===== src/rtl/pc_sequencer.sv =====
// Program-counter sequencer: stall, branch, jump, jump-register, exception redirect with EPC
// capture, and a circular return-address stack for call/return.
module pc_sequencer #(
  parameter int                ADDR_W     = 32,
  parameter logic [ADDR_W-1:0] RESET_PC   = '0,
  parameter logic [ADDR_W-1:0] EXC_VECTOR = ADDR_W'(32'h0000_0020),
  parameter int                RAS_DEPTH  = 4
) (
  input  logic                     clock,
  input  logic                     reset_n,
  input  logic                     stall,
  input  logic                     sign_jump,
  input  logic [ADDR_W-1:0]        jump_address,
  input  logic                     select_branch,
  input  logic signed [ADDR_W-1:0] extended_immediate,
  input  logic                     jump_reg,
  input  logic [ADDR_W-1:0]        reg_address,
  input  logic                     call,
  input  logic                     ret,
  input  logic                     exception,
  output logic [ADDR_W-1:0]        PC,
  output logic [ADDR_W-1:0]        epc,
  output logic                     ras_empty,
  output logic                     ras_full,
  output logic                     ras_error
);

  localparam int PTR_W = $clog2(RAS_DEPTH);
  localparam int CNT_W = PTR_W + 1;

  typedef enum logic [2:0] {
    SRC_SEQ,
    SRC_BRANCH,
    SRC_JUMP,
    SRC_JREG,
    SRC_RET,
    SRC_HOLD,
    SRC_EXC
  } src_e;

  src_e              src;
  logic [ADDR_W-1:0] ras_mem [RAS_DEPTH];
  logic [PTR_W-1:0]  top_ptr;
  logic [PTR_W-1:0]  push_ptr;
  logic [CNT_W-1:0]  count;
  logic [ADDR_W-1:0] pc_inc;
  logic [ADDR_W-1:0] pc_branch;
  logic [ADDR_W-1:0] pc_next;
  logic [ADDR_W-1:0] ras_top;
  logic              do_push;
  logic              do_pop;
  logic              underflow;
  logic              overflow;

  // Next-PC source selection, highest priority first.
  always_comb begin
    src = SRC_SEQ;
    if (exception)          src = SRC_EXC;
    else if (stall)         src = SRC_HOLD;
    else if (ret)           src = SRC_RET;
    else if (jump_reg)      src = SRC_JREG;
    else if (sign_jump)     src = SRC_JUMP;
    else if (select_branch) src = SRC_BRANCH;
  end

  assign pc_inc    = PC + ADDR_W'(1);
  assign pc_branch = pc_inc + extended_immediate;
  assign ras_top   = ras_mem[top_ptr];
  assign push_ptr  = top_ptr + PTR_W'(1);

  assign ras_empty = (count == '0);
  assign ras_full  = (count == CNT_W'(RAS_DEPTH));

  // Only absolute and register jumps can be calls; a return never pushes.
  assign do_push   = call && ((src == SRC_JUMP) || (src == SRC_JREG));
  assign do_pop    = (src == SRC_RET) && !ras_empty;
  assign underflow = (src == SRC_RET) && ras_empty;
  assign overflow  = do_push && ras_full;

  always_comb begin
    pc_next = pc_inc;
    case (src)
      SRC_EXC:    pc_next = EXC_VECTOR;
      SRC_HOLD:   pc_next = PC;
      SRC_RET:    pc_next = do_pop ? ras_top : reg_address;
      SRC_JREG:   pc_next = reg_address;
      SRC_JUMP:   pc_next = jump_address;
      SRC_BRANCH: pc_next = pc_branch;
      default:    pc_next = pc_inc;
    endcase
  end

  // Control state: PC, EPC, stack pointer/count and sticky error.
  always_ff @(posedge clock or negedge reset_n) begin
    if (!reset_n) begin
      PC        <= RESET_PC;
      epc       <= '0;
      count     <= '0;
      top_ptr   <= '0;
      ras_error <= 1'b0;
    end else begin
      PC <= pc_next;
      if (src == SRC_EXC) begin
        epc   <= PC;
        count <= '0;
      end else if (do_push) begin
        // A full stack wraps the top pointer onto the oldest entry.
        top_ptr <= push_ptr;
        if (!ras_full) count <= count + CNT_W'(1);
      end else if (do_pop) begin
        top_ptr <= top_ptr - PTR_W'(1);
        count   <= count - CNT_W'(1);
      end
      if (overflow || underflow) ras_error <= 1'b1;
    end
  end

  // Stack storage is data only; entries are meaningless while count is zero.
  always_ff @(posedge clock) begin
    if (do_push) ras_mem[push_ptr] <= pc_inc;
  end

endmodule


===== config.mk =====
export PLATFORM = ihp-sg13g2
export DESIGN_NAME = pc_sequencer
export DESIGN_NICKNAME = d
export VERILOG_FILES = /design/src/rtl/pc_sequencer.sv
export SDC_FILE = /design/constraint.sdc
export NUM_CORES = 1
export LEC_CHECK = 0
export ABC_AREA = 1
export CORE_MARGIN = 35
export CORE_UTILIZATION = 60
export DETAILED_ROUTE_END_ITERATION = 8
export DONT_BUFFER_PORTS = 1
export HOLD_SLACK_MARGIN = 0.06
export PLACE_DENSITY = 0.79
export SLEW_MARGIN = 10
export SYNTH_ARGS = -nofsm -noshare
export SYNTH_HDL_FRONTEND = slang
export SYNTH_SLANG_ARGS = --single-unit

===== constraint.sdc =====
create_clock -name clock -period 8.1 [get_ports clock]
set_input_delay 1.215 -clock clock [delete_from_list [all_inputs] [get_ports clock]]
set_output_delay 1.215 -clock clock [all_outputs]
set_load 0.02 [all_outputs]

==> summary.txt <==
Status
  – Failing checks: max-fanout violations
  – Status: finished, violations left

Setup path
  – R2R setup slack: 3.81 ns
  – Path depth of the worst reg2reg path: 37
  – Max incr delay on CP: 0.32 ns
  – CP max FO: 7
  – Worst path required time: 8.35 ns
  – Arrival time worst endpoint: 4.54 ns
  – R2r startpoint: PC[1]$_DFFE_PN0N_
  – CP startpoint kind: flip-flop
  – Critical path's slowest cell: dfrbpq_1
  – CP most frequent cell: nor2_2
  – Crit Path Class: reg -> reg
  – Critical R2R Capture: PC[31]$_DFFE_PN0N_
  – Worst setup EP type: flip-flop

Routing
  – Vias per std cell: 6.479
  – Post-DRT Antenna Nets: 0
  – Drt first-iter violations: 718
  – DRT Pass-1 Iters: 5
  – WL/cell: 31.23 um
  – Via count: 9951
  – DRC violations left: 0
  – Routed wire length: 47970 um

Run
  – Max-cap violations: 0

Synthesis
  – Post-synthesis cell area: 19560 um2
  – Post-synth top flop: dfrbpq_1
  – Syn Area/Cell: 14.52 um2
  – Yosys reg bits: 198
  – Cells after Synth: 1347
  – Sequential area share after synthesis: 0.4959
  – Synth area leader: dfrbpq_1
  – Top cells by area, synth: dfrbpq_1 (50%), a21oi_1 (9.9%), nor2_1 (9.3%)
  – Netlist cell types: 29
  – Share of Yosys cell area claimed by the top area cell type: 0.4959
  – Synth warnings: 1

Clock network
  – Clk buf depth: 3
  – Num CTS Buffers: 49
  – Sink Count: 198
  – Root Buffer: buf_8
  – Worst-Skew Late Latency: 0.37 ns
  – Cts hold-fix bufs: 0
  – CTS H-Tree Depth: 5
  – Resized cells post-CTS: 0
  – CTS tree: done
  – Reg clk slew, reported paths: 0.03 ns
  – Post-CTS setup buffers: 0

Timing
  – Setup Total Neg Slack: 0 ns
  – Unrepaired setup endpoints after global routing: no
  – Slew @ Worst Pin: 0.6799 ns
  – Setup ws final: 3.806 ns
  – Pins over their fanout limit: 1
  – Final hold violations: 0
  – Period minus WS final: 4.294 ns
  – Final Max Tran Viols: 0
  – F_max: 232.9 MHz
  – Period utilisation layout: 0.5301
  – Final setup fails: 0
  – Slew Limit Headroom: 0.7288
  – Clock Skew: 0.008957 ns

Floorplan
  – Die height: 250.6 um
  – Tap cells: 0
  – Rows: 47
  – Full die area: 62780 um2
  – IO Pins: 172
  – Core Region: 32060 um2
  – Initial Util: 0.6101
  – Die width: 250.6 um

Cells and area
  – Share of cells above drive strength 1: 0.04883
  – Antenna cells: 0
  – Area growth from synthesis to layout: 12.74%
  – Nets: 1637

Power and ir drop
  – PwrDens: 160.9 nW/um2
  – Pleak: 756.0 nW
  – Max VDD drop: 2.514 mV

Placed design
  – Hpwl dp: 38870 um
  – Input/output buffers: 0
  – Setup WS pre-CTS: 3.916 ns
  – RD Place Congestion: 0.5732

Global routing
  – GRT overflow: 0
  – First-pass GRT wire length: 70730 um
  – Largest net degree at the start of global routing: 71
  – Vias in the first global route: 9630
  – Initial antenna violation count: 0
  – GRT Util Overall: 0.09929

Min path
  – WHS Endpoint: ras_mem[1][15]$_DFFE_PP_
  – Hold Crit Depth: 2
  – Hold_sp: ras_mem[1][15]$_DFFE_PP_
  – HP Class: reg -> reg
==> logic make-up (layout without fill, tap and decap cells) <==
family,Yosys count,after routing,share of synthesized area
AND/OR/NAND/NOR,568,568,0.2371
AO/OA/AOI/OAI,359,359,0.1782
flip-flops,198,198,0.4959
buffers and inverters,184,246,0.05890
XOR/XNOR,26,26,0.01929
multiplexers,11,11,0.01020
other,1,128,0.0003710
==> routing by layer <==
layer,GRT usage,vias to the layer above,wire length [um]
Metal5,0,-,49
Metal2,0.2316,4635,22680
Metal4,0.007930,8,2971
Metal1,-,4930,-
Metal3,0.1649,378,22270
==> synthesized netlist by cell type (2+ instances only) <==
cell type	number
xor2_1	2
buf_4	2
nand3_1	43
nand2b_2	2
and2_1	3
buf_1	70
nand2_2	8
a22oi_1	74
dfrbpq_1	198
nor4_1	26
a21oi_1	213
nor2b_1	40
xnor2_1	24
nand3b_1	17
a221oi_1	10
inv_1	110
nand2b_1	29
a21o_1	12
nor2_2	14
mux2_1	11
nor3_1	9
nand2_1	125
o21ai_1	50
nor2_1	250
==> placed cells by master (no fill, tap or decap), drive strengths merged, types with 11 or more instances in the layout <==
master / synthesis / routed
nor2: 264 / 264
a21oi: 213 / 213
dfrbpq: 198 / 198
nand2: 133 / 133
buf: 73 / 129
tiehi: 1 / 128
inv: 111 / 117
a22oi: 74 / 74
o21ai: 50 / 50
nand3: 43 / 43
nor2b: 41 / 41
nand2b: 31 / 31
nor4: 26 / 26
xnor2: 24 / 24
nand3b: 17 / 17
a21o: 12 / 12
mux2: 11 / 11
==> layout make-up <==
class                           count  area (um2)
Clock buffer                       49        1504
Clock inverter                      6       32.66
Fill cell                        1535       10010
Inverter                          111       606.0
Multi-Input combinational cell    964        8704
Sequential cell                   198        9700
Tie cell                          128       929.0
Timing Repair Buffer               80       580.6
==> where the power goes <==
| group | internal, mW | total (mW) | switching [mW] |
|---|---|---|---|
| logic | 0.244 | 0.666 | 0.422 |
| registers | 1.82 | 2.00 | 0.180 |
| clock network | 0.588 | 0.888 | 0.300 |
| total | 2.65 | 3.55 | 0.901 |
==> worst max-delay path, delay by kind of cell, from the launching register on <==
family,cells,cell delay [ns]
simple gates,32,3.37
xor+xnor,1,0.29
buf+inv,3,0.15
compound gates,1,0.07
flops,1,0.32
==> worst max path at each step <==
stage | cells past startpoint | start | slack [ns] | end
after floorplan | 35 | extended_immediate[0] | 4.47 | PC[30]$_DFFE_PN0N_
after global placement | 35 | PC[1]$_DFFE_PN0N_ | 4.05 | PC[31]$_DFFE_PN0N_
after detailed placement | 37 | PC[1]$_DFFE_PN0N_ | 3.92 | PC[31]$_DFFE_PN0N_
after CTS | 37 | PC[1]$_DFFE_PN0N_ | 3.88 | PC[31]$_DFFE_PN0N_
after global routing | 35 | PC[1]$_DFFE_PN0N_ | 3.39 | PC[30]$_DFFE_PN0N_
final | 37 | PC[1]$_DFFE_PN0N_ | 3.81 | PC[31]$_DFFE_PN0N_
==> sequential cells by signal, summed over array words and instances, names as in the netlist <==
name	cells
ras_mem	128
PC	32
epc	32
count	3
top_ptr	2
ras_error	1
==> metrics by stage <==
step	utilization	hold slack, ns	instances	cell area, um2	total power [mW]
final	0.6879	0.3040	1536	22060	3.549
after global routing	0.6879	0.3095	1536	22060	3.703
after CTS	0.6879	0.3037	1536	22060	3.542
after detailed placement	0.6399	0.2934	1481	20520	2.654
after global placement	0.6399	0.2892	1481	20520	2.619
after floorplan	-	0.2793	1474	20480	2.433
Note: power is estimated with default switching activity, not from simulation.
